**src/rtl/svc_soc_run_ctrl_pkg.sv**
```systemverilog
// Shared types and constants for the SoC run controller (state encoding, timeout reason code).
package svc_soc_run_ctrl_pkg;

  typedef enum logic [1:0] {
    ST_IDLE,
    ST_RUN,
    ST_DRAIN,
    ST_DONE
  } state_t;

  localparam int unsigned REASON_TIMEOUT = 0;

endpackage

```
**src/rtl/svc_soc_run_wdog.sv**
```systemverilog
// RUN-phase watchdog: count cleared while disabled or kicked; expired is asserted on the limit edge.
module svc_soc_run_wdog #(
  parameter int unsigned CNT_W           = 32,
  parameter int unsigned WATCHDOG_CYCLES = 100000
) (
  input  logic clk,
  input  logic rst_n,
  input  logic en,
  input  logic kick,
  output logic expired
);

  generate
    if (WATCHDOG_CYCLES == 0) begin : g_off
      logic w_unused;
      assign w_unused = ^{clk, rst_n, en, kick};
      assign expired  = 1'b0;
    end else begin : g_on
      localparam logic [CNT_W-1:0] LAST = CNT_W'(WATCHDOG_CYCLES - 1);
      logic [CNT_W-1:0] r_cnt;

      always_ff @(posedge clk or negedge rst_n) begin
        if (!rst_n) begin
          r_cnt <= '0;
        end else if (!en || kick) begin
          r_cnt <= '0;
        end else begin
          r_cnt <= r_cnt + CNT_W'(1);
        end
      end

      assign expired = en && !kick && (r_cnt == LAST);
    end
  endgenerate

endmodule

```
**src/rtl/svc_soc_run_ctrl.sv**
```systemverilog
// SoC run controller: IDLE -> RUN -> DRAIN -> DONE with watchdog and stop-source arbitration.
// Optional retired-instruction counter enabled by macro SVC_SOC_RUN_CTRL_INSTRS_EN.
module svc_soc_run_ctrl
  import svc_soc_run_ctrl_pkg::*;
#(
  parameter  int unsigned NUM_SRC          = 2,
  parameter  int unsigned CNT_W            = 32,
  parameter  int unsigned WATCHDOG_CYCLES  = 100000,
  parameter  int unsigned DRAIN_CYCLES     = 16,
  parameter  int unsigned DRAIN_MAX_CYCLES = 4096,
  localparam int unsigned REASON_W         = $clog2(NUM_SRC + 1)
) (
  input  logic                clk,
  input  logic                rst_n,
  input  logic                start,
  input  logic [NUM_SRC-1:0]  stop_req,
  input  logic                retire,
  input  logic                wdog_kick,
  input  logic                drain_busy,
  output logic                running,
  output logic                done,
  output logic                timeout,
  output logic [REASON_W-1:0] reason,
  output logic [CNT_W-1:0]    cycles,
  output logic [CNT_W-1:0]    instrs
);

  localparam int unsigned DRAIN_W        = $clog2(DRAIN_MAX_CYCLES + 1);
  localparam int unsigned DRAIN_MIN_LAST = (DRAIN_CYCLES == 0) ? 0 : DRAIN_CYCLES - 1;
  localparam int unsigned DRAIN_MAX_LAST = (DRAIN_MAX_CYCLES == 0) ? 0 : DRAIN_MAX_CYCLES - 1;

  generate
    if ((64'(WATCHDOG_CYCLES) >> CNT_W) != 64'd0) begin : g_bad_wdog
      $error("WATCHDOG_CYCLES does not fit in CNT_W bits");
    end
  endgenerate

  state_t              r_state, w_state_nx;
  logic                w_run, w_expired, w_stop_any, w_drain_exit;
  logic [REASON_W-1:0] w_src;
  logic [DRAIN_W-1:0]  r_drain_cnt;
  logic                r_running, r_done, r_timeout;
  logic [REASON_W-1:0] r_reason;
  logic [CNT_W-1:0]    r_cycles;

  assign w_run = (r_state == ST_RUN);

  svc_soc_run_wdog #(
    .CNT_W           (CNT_W),
    .WATCHDOG_CYCLES (WATCHDOG_CYCLES)
  ) u_wdog (
    .clk     (clk),
    .rst_n   (rst_n),
    .en      (w_run),
    .kick    (wdog_kick),
    .expired (w_expired)
  );

  // Descending scan so the lowest set index is the one left in w_src.
  always_comb begin
    w_src = '0;
    for (int unsigned i = NUM_SRC; i > 0; i--) begin
      if (stop_req[i-1]) w_src = REASON_W'(i);
    end
    w_stop_any   = |stop_req;
    w_drain_exit = ((32'(r_drain_cnt) >= DRAIN_MIN_LAST) && !drain_busy) ||
                   (32'(r_drain_cnt) == DRAIN_MAX_LAST);
  end

  always_comb begin
    w_state_nx = r_state;
    unique case (r_state)
      ST_IDLE:  if (start) w_state_nx = ST_RUN;
      ST_RUN:   if (w_stop_any || w_expired) w_state_nx = ST_DRAIN;
      ST_DRAIN: if (w_drain_exit) w_state_nx = ST_DONE;
      ST_DONE:  w_state_nx = ST_DONE;
      default:  w_state_nx = ST_IDLE;
    endcase
  end

  always_ff @(posedge clk or negedge rst_n) begin
    if (!rst_n) r_state <= ST_IDLE;
    else        r_state <= w_state_nx;
  end

  always_ff @(posedge clk or negedge rst_n) begin
    if (!rst_n) begin
      r_running   <= 1'b0;
      r_done      <= 1'b0;
      r_timeout   <= 1'b0;
      r_reason    <= '0;
      r_cycles    <= '0;
      r_drain_cnt <= '0;
    end else begin
      r_running <= (w_state_nx == ST_RUN);
      r_done    <= (w_state_nx == ST_DONE);
      if (r_state == ST_DRAIN) r_drain_cnt <= r_drain_cnt + DRAIN_W'(1);
      else                     r_drain_cnt <= '0;
      if (r_state == ST_IDLE && start) begin
        r_cycles <= '0;
      end else if (w_run) begin
        if (r_cycles != '1) r_cycles <= r_cycles + CNT_W'(1);
        // A source sampled together with expiry takes precedence over the timeout.
        if (w_state_nx == ST_DRAIN) begin
          r_reason  <= w_stop_any ? w_src : REASON_W'(REASON_TIMEOUT);
          r_timeout <= !w_stop_any;
        end
      end
    end
  end

  assign running = r_running;
  assign done    = r_done;
  assign timeout = r_timeout;
  assign reason  = r_reason;
  assign cycles  = r_cycles;

`ifdef SVC_SOC_RUN_CTRL_INSTRS_EN
  logic [CNT_W-1:0] r_instrs;

  always_ff @(posedge clk or negedge rst_n) begin
    if (!rst_n) begin
      r_instrs <= '0;
    end else if (r_state == ST_IDLE && start) begin
      r_instrs <= '0;
    end else if (w_run && retire && (r_instrs != '1)) begin
      r_instrs <= r_instrs + CNT_W'(1);
    end
  end

  assign instrs = r_instrs;
`else
  logic w_unused_retire;
  assign w_unused_retire = retire;
  assign instrs          = '0;
`endif

endmodule

```
**config.mk**
```make
export PLATFORM = ihp-sg13g2
export DESIGN_NAME = svc_soc_run_ctrl
export DESIGN_NICKNAME = d
export VERILOG_FILES = /design/src/rtl/svc_soc_run_ctrl_pkg.sv /design/src/rtl/svc_soc_run_wdog.sv /design/src/rtl/svc_soc_run_ctrl.sv
export SDC_FILE = /design/constraint.sdc
export NUM_CORES = 1
export LEC_CHECK = 0
export ABC_AREA = 1
export BUFFER_PORTS_ARGS = -buffer_cell sg13g2_buf_2
export CAP_MARGIN = 20
export CORE_ASPECT_RATIO = 0.5
export CORE_MARGIN = 20
export CORE_UTILIZATION = 55
export CTS_CLUSTER_SIZE = 5
export DETAILED_ROUTE_END_ITERATION = 6
export PLACE_DENSITY_LB_ADDON = 0.08
export SLEW_MARGIN = 20
export SYNTH_ARGS = -nofsm -noshare
export SYNTH_HDL_FRONTEND = slang
export SYNTH_SLANG_ARGS = --single-unit
```
**constraint.sdc**
```tcl
create_clock -name clk -period 2.9 [get_ports clk]
set_clock_uncertainty 0.05 [all_clocks]
set_input_delay 0.29 -clock clk [delete_from_list [all_inputs] [get_ports clk]]
set_output_delay 0.29 -clock clk [all_outputs]
set_load 0.02 [all_outputs]
```
Word level (Yosys, flattened, before mapping). Cells that the tools add are included.

Add/sub/neg operators: 3. Magnitude comparators: 1. Equality and inequality tests: 9. Mux-type cells: 12. Bitwise operators: 1. Reductions and logical operators: 17.

Operators with widths (count): $mux W32 (4); $add A32 B1 Y32 const B (2); $eq A32 B17 Y1 const B (1); $ne A32 B32 Y1 const B (1); $add A13 B1 Y13 const B (1); $eq A13 B12 Y1 const B (1); $ge A13 B4 Y1 const B (1); $mux W13 (1); $mux W2 (6); $eq A2 B2 Y1 const B (4); $pmux W2 S4 (1); $eq A2 B1 Y1 const B (2); $logic_and A1 B1 Y1 (4); $logic_not A1 Y1 (4); $reduce_bool A2 Y1 (2); $logic_or A1 B1 Y1 (3); $reduce_and A3 Y1 (1); $logic_not A2 Y1 (1); $reduce_and A2 Y1 (1); $reduce_or A2 Y1 (1); $not A1 Y1 (1).

Register bits after elaboration: 84. Input port bits: 8. Output and inout bits: 69. Word-level logic and storage cells: 51.

Logic depth before layout (Yosys ltp). Gate-level depths: netlist of the first run.

Depth after elaboration: 8. Mapped depth: 29.

Cells and area by module. From an unflattened synthesis of the first run, not the netlist that was laid out.

Cells, all modules: 552. Area, all modules: 7943.4 µm².

Modules (own cells, without submodules): svc_soc_run_ctrl (times used 1, cells each 371, area each 5138.4 µm², seq. area each 2547.4 µm²); svc_soc_run_wdog (times used 1, cells each 181, area each 2805.1 µm², seq. area each 1567.6 µm²).

Least setup slack after synthesis of the first run. Ideal clock, no wire load.

Path kind: flip-flop to flip-flop. Start point: register r_cycles[1] (netlist: cycles[1]). End point: register r_cycles[4] (netlist: cycles[4]). Library setup time: 120 ps. Arrival time: 2516 ps. Slack: 214 ps. Cell stages (with the launch flop): 19. Cell sequence: dfrbpq_1 -> nand2_2 -> nor3_2 -> nand4_1 -> nor3_2 -> nand4_1 -> nor3_2 -> nand4_1 -> nor3_2 -> nand4_1 -> nor3_2 -> nand4_1 -> nor3_2 -> nand4_1 -> buf_4 -> nand2_2 -> buf_8 -> nand3_1 -> nand2_1.

Longest elaborated chain between the ends: 4. Elaborated cells on any way between the ends: 7. Classes of those cells: add/sub (1); eq/ne (1); mux (3); reduce/logical (2).

Ends and longest elaborated chain: from (decl) (RTL line svc_soc_run_ctrl.sv:44) `logic [CNT_W-1:0] r_cycles;`; from (signal assigned) (RTL line svc_soc_run_ctrl.sv:102) `if (r_cycles != '1) r_cycles <= r_cycles + CNT_W'(1);`; $add A32 B1 Y32 (RTL line svc_soc_run_ctrl.sv:102); $mux W32 (RTL line svc_soc_run_ctrl.sv:102); $mux W32 (RTL line svc_soc_run_ctrl.sv:101) `end else if (w_run) begin`; $mux W32 (RTL line svc_soc_run_ctrl.sv:99) `if (r_state == ST_IDLE && start) begin`.

Parallel ways exist; a longest one is shown, timed or not. The select of a mux whose other input is x is not followed. A chain may end at the register's enable or synchronous reset.

Final worst setup path of the first run.
Start point: register r_cycles[2] (netlist: cycles[2]). End point: register r_cycles[12] (netlist: cycles[12]).

Same word-level chain as after synthesis.

==> results of run 1 <==
-- cells in the final DEF, fill, tap and decap left out, types with 12 or more instances in the layout --
master    count
a21oi_1      14
buf_16       16
nand2_2      12
nor3_1       46
dfrbpq_1     81
nand4_1      21
buf_1        46
nand2_1      78
nand3_1      32
inv_1        84
buf_2        51
tielo        32
nor2_1       64
-- cells by family (layout without fill, tap and decap cells) --
| group | count (synthesis) | count (layout) | share of synthesized area [%] |
|---|---|---|---|
| multiplexers | 1 | 1 | 0.2338 |
| flip-flops | 84 | 84 | 53.03 |
| other | 1 | 32 | 0.09352 |
| AO/OA/AOI/OAI | 20 | 20 | 2.338 |
| buffers and inverters | 122 | 200 | 10.57 |
| XOR/XNOR | 6 | 6 | 1.122 |
| AND/OR/NAND/NOR | 294 | 294 | 32.62 |
-- worst reg2reg max path: cells and delay by family (launching register included) --
family / cells / stage delay, ns
DFF: 1 / 0.20
and+or+nand+nor: 14 / 1.84
AOI/OAI and AO/OA: 1 / 0.07
buffers and inverters: 5 / 0.53
-- layout make-up --
cell class	instances	area (sq um)
timing repair buffer	97	796.5
multi-input combinational	321	2869
sequential	84	4121
inverter	74	406.4
clock buffer	17	749.3
clock inverter	12	65.32
fill	629	4059
tie	32	232.2
-- registers in the layout, summed over array words and instances (netlist names) --
name and count:
cycles 32, done 1, r_drain_cnt 13, r_state 2, reason 2, running 1
timeout 1, u_wdog.g_on.r_cnt 32
-- power by group through the flow --
stage / combinational [uW] / clock, uW / sequential, uW
final: 42.4 / 1200 / 1520
after global routing: 46.7 / 1270 / 1510
after CTS: 39.1 / 1220 / 1520
after detailed placement: 38.9 / 0 / 1530
after global placement: 38.9 / 0 / 1530
after floorplan: 25.6 / 0 / 1530
-- path summary, 6_finish.rpt --
kind                                       end  slack (ns)  depth (start not counted)
worst max-delay path                cycles[12]         0.1                         20
worst min-delay path                 reason[1]        0.14                          3
worst max register to register      cycles[12]         0.1                         20
worst min register to register  r_drain_cnt[0]        0.22                          1
max in group asynchronous           r_state[1]        1.90                          4
min in group asynchronous           cycles[13]        0.18                          1
-- through the flow --
stage               area [sq um]  total power, uW  setup TNS [ns]  hold slack (ns)
global placement            8256             1568               0           0.2115
floorplan                   7985             1556               0           0.1963
detailed placement          8256             1567               0           0.2148
finish                      9239             2761               0           0.1421
global route                9239             2830          -1.351           0.1612
CTS                         9077             2775               0           0.1306
-- timing repair --
| action | in CTS | in global routing |
|---|---|---|
| setup buffers | 1 | 13 |
| setup endpoints to repair | 2 | 36 |
| pin swaps | 1 | 9 |
| gates resized for setup | 0 | 19 |
-- per-layer routing --
layer / track usage [%] / vias up / wire, microns
Metal1: - / 1903 / -
Metal2: 16.72 / 1503 / 7189
Metal3: 10.70 / 51 / 5413
Metal4: 0 / 0 / 219
Metal5: 0 / - / 0
==> summary.md, run 1 <==
| Metric | Value |
|---|---|
| Worst Setup End Kind | flop |
| Initial antenna violation count | 0 |
| Internal Power | approximately 2400 uW |
| Finished Layout Cells | 637 |
| Fraction of layout cells with a size suffix above 1 | 16.48% |
| Total number of vias | around 3,500 |
| Count leader, synth | nand2_1 |
| Status | finished, violations left |
| Total Wirelength | about 13,000 microns |
| Number of synthesized register bits | 84 |
| RSZ-0062 raised after global routing | true |
| Crit path kind | flop to flop |
| Die Y | around 120 microns |
| Clock Sinks | between 80 and 90 |
| Number of port buffers | between 40 and 50 |
| CP max stage cell | dfrbpq_2 |
| Chip Width | slightly above 200 microns |
| DRC | 0 |
| Post-Place Worst Slack | approximately 0.015 ns |
| Detailed placement HPWL | 9767 microns |
| Critical Path Max Stage Delay | 0.20 ns |
| Final setup fails | 0 |
| Worst hold path startpoint | stop_req[1] |
| Synthesized area per cell | between 10 and 15 sq um |
| Post-route setup slack | 0.09637 ns |
| CP Max Fanout | 7 |
| Initial DRC Count | ~110 |
| Post-Syn Instances | ~530 |
| Synth warn | 1 |
| Sw power | 403.1 uW |
| Inst Count DP | 594 |
| Worst vdd ir | between 0.006 and 0.007 V |
| Final period util | 96.68% |
| CP Launch Type | flop |
| Synth top cells by count | nand2_1, dfrbpq_1, inv_1, nor2_1, nor3_1 |
| Hold crit path type | primary input to flop |
| Lkg Pwr | between 0.3 and 0.4 uW |
| Critical Path Start | cycles[2] |
| Pin count of the biggest net entering global routing | 17 |
| Slew HR | between 80% and 90% |
| Critical Path AT | around 3 ns |
| Die area | 25,790 sq um |
| Number of max-cap violations | 0 |
| Area Overhead vs Synth | 19.06% |
| Combinational share of power | 1.5% |
| Clock Latency Late Sink | between 0.2 and 0.3 ns |
| Clk slew on worst S/H paths | about 0.030 ns |
| Largest cells by area after synthesis | dfrbpq_1, nand2_1, nor2_1, nor3_1, inv_1 |
| Pins over their slew limit | 0 |
| First-pass GRT wire length | 20,020 microns |
| Post-layout util | a little over two thirds |
| Vias in the first global route | between 3,000 and 4,000 |
| Fin nets | 635 |
| Final antenna-violating net count | 0 |
| Avg Vias per Cell | around 5.4 |
| TritonRoute pass-1 iters | 4 |
| Endpoints failing hold | 0 |
| Starting Density | about three fifths |
| CTS tree | done |
| Fmax | between 300 and 400 MHz |
| Tap cells | 0 |
| Pwr dens | 298.9 nW/um^2 |
| GP Congestion | 0.4998 |
| Origin of the critical flop-to-flop path | cycles[2] |
| CP Buf/Inv Count | 5 |
| Failing checks | fanout limit |
| FP Rows | 21 |
| Hold Buf Count CTS | 0 |
| CP required | between 3 and 4 ns |
| Max-fanout violation count | 1 |
| Sw Ratio | about 15% |
| Clk pwr share | a little over two fifths |
| Clock Root Buffer | buf_8 |
| WL/cell | 20.13 microns |
| Yosys top cell by area | dfrbpq_1 |
| Cells along the critical path | inv_1 > nor3_2 > nand4_1 > nor3_2 > nand4_1 > nor3_2 > nand4_1 > buf_2 > nor3_2 > nand4_1 > nor3_2 > nand4_1 > nor3_2 > nand4_1 > buf_2 > buf_1 > buf_1 > nand2_1 > nand2_1 > a21oi_1 |
| Gr ovfl total | 0 |
| I/O pin count | between 70 and 80 |
| Max clock buf depth | 2 |
| CP delay by family, top | simple AND/OR/NAND/NOR gates |
| Main synth FF type | dfrbpq_1 |
| Worst-margin pin slew | between 0.2 and 0.3 ns |
| Share of power burned in registers | between 50% and 60% |
| H-Tree Level Count | 4 |
| Distinct cells, synth | 27 |
| Area of the mapped netlist | between 7000 and 8000 sq um |
| Sequential-to-total area share from yosys stat | 53.03% |
| Overall Global Routing Usage | around 6.7% |
| Top-area cell type share of the netlist area | 53.03% |
| Total CTS buffers | 17 |
| Core area | between 10,000 and 15,000 sq um |
| Final worst path period need | ~2.8 ns |
| Antenna cells | 0 |
(Power assumes the default switching activity.)
==> run 2: changes to the inputs <==
--- a/config.mk
+++ b/config.mk
@@ -8,9 +8,11 @@
 export ABC_AREA = 1
 export BUFFER_PORTS_ARGS = -buffer_cell sg13g2_buf_2
 export CAP_MARGIN = 20
+export CELL_PAD_IN_SITES_DETAIL_PLACEMENT = 0
+export CELL_PAD_IN_SITES_GLOBAL_PLACEMENT = 2
 export CORE_ASPECT_RATIO = 0.5
 export CORE_MARGIN = 20
-export CORE_UTILIZATION = 55
+export CORE_UTILIZATION = 36
 export CTS_CLUSTER_SIZE = 5
 export DETAILED_ROUTE_END_ITERATION = 6
 export PLACE_DENSITY_LB_ADDON = 0.08
==> summary.md, run 2 (same netlist as run 1, synthesis figures left out) <==
| Metric | Value |
|---|---|
| Storage element area | 4122 sq um (about the same) |
| Final antenna-violating net count | 0 (unchanged) |
| RSZ-0062 raised after global routing | true |
| Worst-margin pin slew | 0.3529 ns (+0.07720 ns) |
| Number of port buffers | 43 (unchanged) |
| Initial DRC Count | 127 (+11%) |
| Critical Path Max Stage Delay | 0.22 ns (+0.02 ns) |
| Fill cells | 1,274 (+100%) |
| TritonRoute pass-1 iters | 4 (unchanged) |
| Metal2 wire length | 7865 microns (+9.4%) |
| Multi-input gate area | 2928 sq um (+2.1%) |
| Number of max-cap violations | 0 (unchanged) |
| Total CTS buffers | 17 (unchanged) |
| Pwr dens | 291.6 nW/um^2 (-2.4%) |
| Commonest non-fill, non-tap cell in the layout | inv_1 |
| Core area | 20,380 sq um (+53%) |
| Hold crit path type | primary input to flop |
| Fmax | 362.8 MHz (+1.7%) |
| CTS tree | done |
| Crit path kind | flop to flop |
| Clock Latency Late Sink | 0.30 ns (about the same) |
| CP max stage cell | nand4_1 |
| Clock Root Buffer | buf_8 |
| First-pass GRT wire length | 21,910 microns (+9.5%) |
| Total Wirelength | 14,090 microns (+9.9%) |
| Detailed placement HPWL | 10,810 microns (+11%) |
| Pin count of the biggest net entering global routing | 17 (unchanged) |
| Overall Global Routing Usage | 5.348% (-1.4 points) |
| Endpoints failing hold | 0 (unchanged) |
| Failing checks | fanout limit |
| Fin nets | 647 (+1.9%) |
| Metal3 WL | 6184 microns (+14%) |
| Cells along the critical path | nand2_2 > nor3_2 > nand4_1 > nor3_2 > nand4_1 > nor3_2 > nand4_1 > buf_2 > nor3_2 > nand4_1 > nor3_2 > nand4_1 > nor3_2 > nand4_1 > buf_2 > buf_8 > nand2_2 > nand2_2 > a21oi_2 |
| Area Overhead vs Synth | 22.77% |
| Total number of vias | 3,421 (-1.0%) |
| GP Congestion | 0.4955 (-0.86%) |
| Final setup fails | 0 (unchanged) |
| Max clock buf depth | 2 (unchanged) |
| Starting Density | 38.08% (-20 points) |
| H-Tree Level Count | 4 (unchanged) |
| Slew HR | 85.92% (-3.1 points) |
| Final period util | 95.05% (-1.6 points) |
| Clock Sinks | 84 (unchanged) |
| Worst vdd ir | 0.003525 V (-47%) |
| Gr ovfl total | 0 (unchanged) |
| Initial antenna violation count | 0 (unchanged) |
| Die Y | 143.8 microns (+16%) |
| Max-fanout violation count | 1 (unchanged) |
| Tap cells | 0 (unchanged) |
| Worst Setup End Kind | flop |
| Post-layout util | 46.75% (-23 points) |
| Antenna cells | 0 (unchanged) |
| Die area | 35,610 sq um (+38%) |
| FP Rows | 26 (+24%) |
| Metal4 wire length | 44 microns (-80%) |
| CP Max Fanout | 6 (-1) |
| Critical Path AT | 2.88 ns (-0.04 ns) |
| Pins over their slew limit | 0 (unchanged) |
| Status | finished, violations left |
| CP required | 3.03 ns (about the same) |
| Fraction of layout cells with a size suffix above 1 | 19.41% (+2.9 points) |
| Avg Vias per Cell | 5.271 (-2.9%) |
| Post-Place Worst Slack | 0.009426 ns (-0.005599 ns) |
| Clk slew on worst S/H paths | 0.03 ns (about the same) |
| Post-route setup slack | 0.1435 ns (+0.04710 ns) |
| CP Launch Type | flop |
| Chip Width | 247.6 microns (+19%) |
| Final worst path period need | 2.757 ns (-0.04710 ns) |
| Lkg Pwr | 0.7213 uW (+130%) |
| DRC | 0 (unchanged) |
| WL/cell | 21.72 microns (+7.9%) |
| I/O pin count | 77 (unchanged) |
| Hold Buf Count CTS | 0 (unchanged) |
| Vias in the first global route | 3,593 (+7.2%) |
| Most frequent cells in the layout | inv_1, dfrbpq_1, nand2_1 |
## run 2: final cells by class
| type | instances | area share, % |
|---|---|---|
| inverters | 74 | 4.304 |
| flip-flops and latches | 84 | 43.27 |
| clock buffers | 17 | 7.865 |
| clock inverters | 12 | 0.6856 |
| multi-input cells | 321 | 30.74 |
| tie cells | 32 | 2.438 |
| repair buffers | 109 | 10.70 |
## run 2: metrics by stage
| step | area [sq um] | cells | hold slack (ns) | total power (uW) | setup TNS (ns) |
|---|---|---|---|---|---|
| after floorplan | 7985 | 559 | 0.1963 | 1556 | 0 |
| after global placement | 8290 | 599 | 0.2140 | 1569 | 0 |
| after detailed placement | 8290 | 599 | 0.2170 | 1569 | 0 |
| after CTS | 9116 | 629 | 0.1181 | 2805 | 0 |
| after global routing | 9527 | 649 | 0.1318 | 2856 | -1.738 |
| final | 9527 | 649 | 0.1348 | 2778 | 0 |
## run 2: power by group
part	switching (uW)	internal (uW)
sequential	0.432	1520
clock	383	837
combinational	36.0	5.60
total	419	2360
## run 2: path summary, 6_finish.rpt
| kind | startpoint | to | slack (ns) | cells after the start |
|---|---|---|---|---|
| worst max-delay path | cycles[1] | cycles[12] | 0.14 | 19 |
| min in group asynchronous | rst_n | r_drain_cnt[8] | 0.19 | 1 |
| worst min-delay path | stop_req[1] | reason[1] | 0.13 | 3 |
| max in group asynchronous | rst_n | cycles[13] | 1.90 | 4 |
| worst min register to register | r_drain_cnt[0] | r_drain_cnt[0] | 0.22 | 1 |
| worst max register to register | cycles[1] | cycles[12] | 0.14 | 19 |
## run 2: critical path: cells and delay by family, from the launching register on
kind | cells | cell delay (ns)
simple gates | 15 | 1.96
buf+inv | 3 | 0.39
flops | 1 | 0.19
compound gates | 1 | 0.06
## run 2: timing repair
item | in CTS | in global routing
pin swaps | 1 | 18
cloned | 0 | 0
gates resized for setup | 1 | 51
setup buffers | 1 | 20
setup endpoints to repair | 1 | 35
## run 2: layer usage
| metal | GRT usage, % | up-vias | part of all wire (%) |
|---|---|---|---|
| Metal1 | - | 1926 | - |
| Metal2 | 13.00 | 1487 | 56 |
| Metal3 | 8.930 | 8 | 44 |
| Metal4 | 0 | 0 | 0.31 |
| Metal5 | 0 | - | 0 |
==> run 3: changes to the inputs <==
--- a/config.mk
+++ b/config.mk
@@ -11,11 +11,10 @@
 export CELL_PAD_IN_SITES_DETAIL_PLACEMENT = 0
 export CELL_PAD_IN_SITES_GLOBAL_PLACEMENT = 2
 export CORE_ASPECT_RATIO = 0.5
-export CORE_MARGIN = 20
-export CORE_UTILIZATION = 36
+export CORE_UTILIZATION = 33
 export CTS_CLUSTER_SIZE = 5
 export DETAILED_ROUTE_END_ITERATION = 6
-export PLACE_DENSITY_LB_ADDON = 0.08
+export PLACE_DENSITY_LB_ADDON = 0.12
 export SLEW_MARGIN = 20
 export SYNTH_ARGS = -nofsm -noshare
 export SYNTH_HDL_FRONTEND = slang
==> constraint.sdc (replaced) <==
create_clock -name clk -period 2.3 [get_ports clk]
set_clock_uncertainty 0.05 [all_clocks]
set_input_delay 0.23 -clock clk [delete_from_list [all_inputs] [get_ports clk]]
set_output_delay 0.23 -clock clk [all_outputs]
set_load 0.02 [all_outputs]
==> summary.md, run 3 (same netlist as run 1, synthesis figures left out) <==
| Metric | Value |
|---|---|
| Setup crit end | cycles[29] |
| Pin count of the biggest net entering global routing | 17 (unchanged) |
| DRC | 0 (unchanged) |
| Total number of vias | 3,986 (+17%) |
| TNS Setup | -9.304 ns (-9.304 ns) |
| Fmax | 383.5 MHz (+5.7%) |
| Die area | 36,130 sq um (+1.4%) |
| Clock Latency Late Sink | 0.30 ns (about the same) |
| Metal3 WL | 6974 microns (+13%) |
| Number of port buffers | 43 (unchanged) |
| Clock Sinks | 84 (unchanged) |
| Clock Root Buffer | buf_8 |
| Max clock buf depth | 2 (unchanged) |
| Overall Global Routing Usage | 6.467% (+1.1 points) |
| Worst reg-to-reg path cell count | 20 (+1) |
| FP Rows | 28 (+7.7%) |
| H-Tree Level Count | 4 (unchanged) |
| Critical Path Start | cycles[1] |
| Endpoints failing hold | 0 (unchanged) |
| TritonRoute pass-1 iters | 4 (unchanged) |
| Max-fanout violation count | 1 (unchanged) |
| Core area | 22,910 sq um (+12%) |
| Pwr dens | 335.5 nW/um^2 (+15%) |
| Clk slew on worst S/H paths | 0.03 ns (about the same) |
| Starting Density | 33.87% (-4.2 points) |
| Vias in the first global route | 4,373 (+22%) |
| R2r setup slk | -0.31 ns (-0.45 ns) |
| I/O pin count | 77 (unchanged) |
| CP Launch Type | flop |
| Fin nets | 777 (+20%) |
| Hold crit path type | primary input to flop |
| Detailed placement HPWL | 11,240 microns (+4.0%) |
| WL/cell | 21.03 microns (-3.1%) |
| Critical R2R Capture | cycles[29] |
| Tap cells | 0 (unchanged) |
| CP Max Fanout | 7 (+1) |
| Worst hold path startpoint | stop_req[1] |
| Total CTS buffers | 17 (unchanged) |
| Die Y | 143.4 microns (-0.26%) |
| Origin of the critical flop-to-flop path | cycles[1] |
| Crit path kind | flop to flop |
| Lkg Pwr | 0.8236 uW (+14%) |
| GP Congestion | 0.4920 (-0.71%) |
| Slew HR | 90.12% (+4.2 points) |
| Avg Vias per Cell | 5.097 (-3.3%) |
| CP required | 2.43 ns (-0.60 ns) |
| Status | finished, violations left |
| Total Wirelength | 16,450 microns (+17%) |
| RSZ-0062 raised after global routing | true |
| Hold WS | 0.06955 ns (-0.06526 ns) |
| Metal2 wire length | 9287 microns (+18%) |
| Chip Width | 251.9 microns (+1.7%) |
| Worst vdd ir | 0.01206 V (+240%) |
| Post-route setup slack | -0.3074 ns (-0.4508 ns) |
| Final period util | 113.4% (+18 points) |
| Worst-margin pin slew | 0.2478 ns (-0.1052 ns) |
| Metal4 wire length | 180 microns (+310%) |
| Pins over their slew limit | 0 (unchanged) |
| CTS tree | done |
| Gr ovfl total | 0 (unchanged) |
| Worst Setup End Kind | flop |
| Commonest non-fill, non-tap cell in the layout | buf_1 |
| Area Overhead vs Synth | 36.22% |
| Failing checks | fanout limit, setup timing |
| Final worst path period need | 2.607 ns (-0.1492 ns) |
| Final antenna-violating net count | 0 (unchanged) |
| Initial DRC Count | 133 (+4.7%) |
| Fraction of layout cells with a size suffix above 1 | 20.72% (+1.3 points) |
| Critical Path AT | 2.74 ns (-0.14 ns) |
| Most frequent cells in the layout | buf_1, dfrbpq_1, inv_1 |
| First-pass GRT wire length | 27,210 microns (+24%) |
| Antenna cells | 0 (unchanged) |
| Final setup fails | 38 (+38) |
| Initial antenna violation count | 0 (unchanged) |
| Number of max-cap violations | 0 (unchanged) |
[run 3: cell count changes in the layout (fill, tap and decap cells not counted), moves of 6 or more]
cell / delta
buf_1: +119
buf_2: +17
nor3_1: -7
nor3_2: +7
inv_1: -6
inv_2: +6
[run 3: layer usage]
metal   share of wire (%)  GRT usage, %
Metal3                 42         9.955
Metal2                 56         16.57
Metal5              0.036             0
Metal4                1.1        0.1372
[run 3: worst min path at each step]
stage,end,slack [ns],depth (start not counted)
final,reason[1],0.07,3
after global routing,reason[0],0.08,3
after CTS,reason[1],0.06,3
after floorplan,r_drain_cnt[0],0.20,1
after detailed placement,r_drain_cnt[0],0.21,1
after global placement,r_drain_cnt[0],0.21,1
[run 3: worst max-delay path, stage by stage, from the launching register on]
cell	delay, ns
dfrbpq_2	0.19
nand2_2	0.06
nor3_2	0.10
nand4_1	0.17
nor3_2	0.12
nand4_1	0.10
buf_2	0.11
nor3_2	0.10
nand4_1	0.11
buf_2	0.11
nor3_2	0.08
nand4_1	0.15
nor3_2	0.11
nand4_1	0.17
nor3_2	0.13
nand4_1	0.13
buf_1	0.11
nand2_2	0.13
buf_2	0.14
nand3_1	0.07
nand2_1	0.05
[run 3: power breakdown]
| part | internal, uW | switching (uW) |
|---|---|---|
| clock network | 1070 | 511 |
| registers | 1910 | 0.381 |
| logic | 7.26 | 45.6 |
[run 3: repair_timing]
| action | CTS | global route |
|---|---|---|
| endpoints found under the setup margin | 36 | 53 |
| hold buffers | 0 | 0 |
| gates cloned | 0 | 0 |
| pin swaps | 12 | 15 |
| setup buffers | 136 | 37 |
| gates resized for setup | 7 | 48 |
[run 3: metrics by stage]
stage | area (sq um) | power, uW | worst slack [ns] | utilization [%] | instances
final | 10570 | 3546 | -0.3074 | 46.14 | 782
after global routing | 10570 | 3641 | -0.5945 | 46.14 | 782
after CTS | 10580 | 3569 | -0.2850 | 46.18 | 814
after detailed placement | 8736 | 1980 | -0.2754 | 38.13 | 648
after global placement | 8736 | 1980 | -0.2437 | 38.13 | 648
after floorplan | 8043 | 1962 | -0.3750 | - | 559
[run 3: final cells by class]
type / count / area (sq um)
Sequential cell: 84 / 4124
Fill cell: 1428 / 12340
Tie cell: 32 / 232.2
Inverter: 74 / 420.9
Clock inverter: 12 / 65.32
Multi-Input combinational cell: 321 / 3012
Clock buffer: 20 / 771.1
Timing Repair Buffer: 239 / 1945
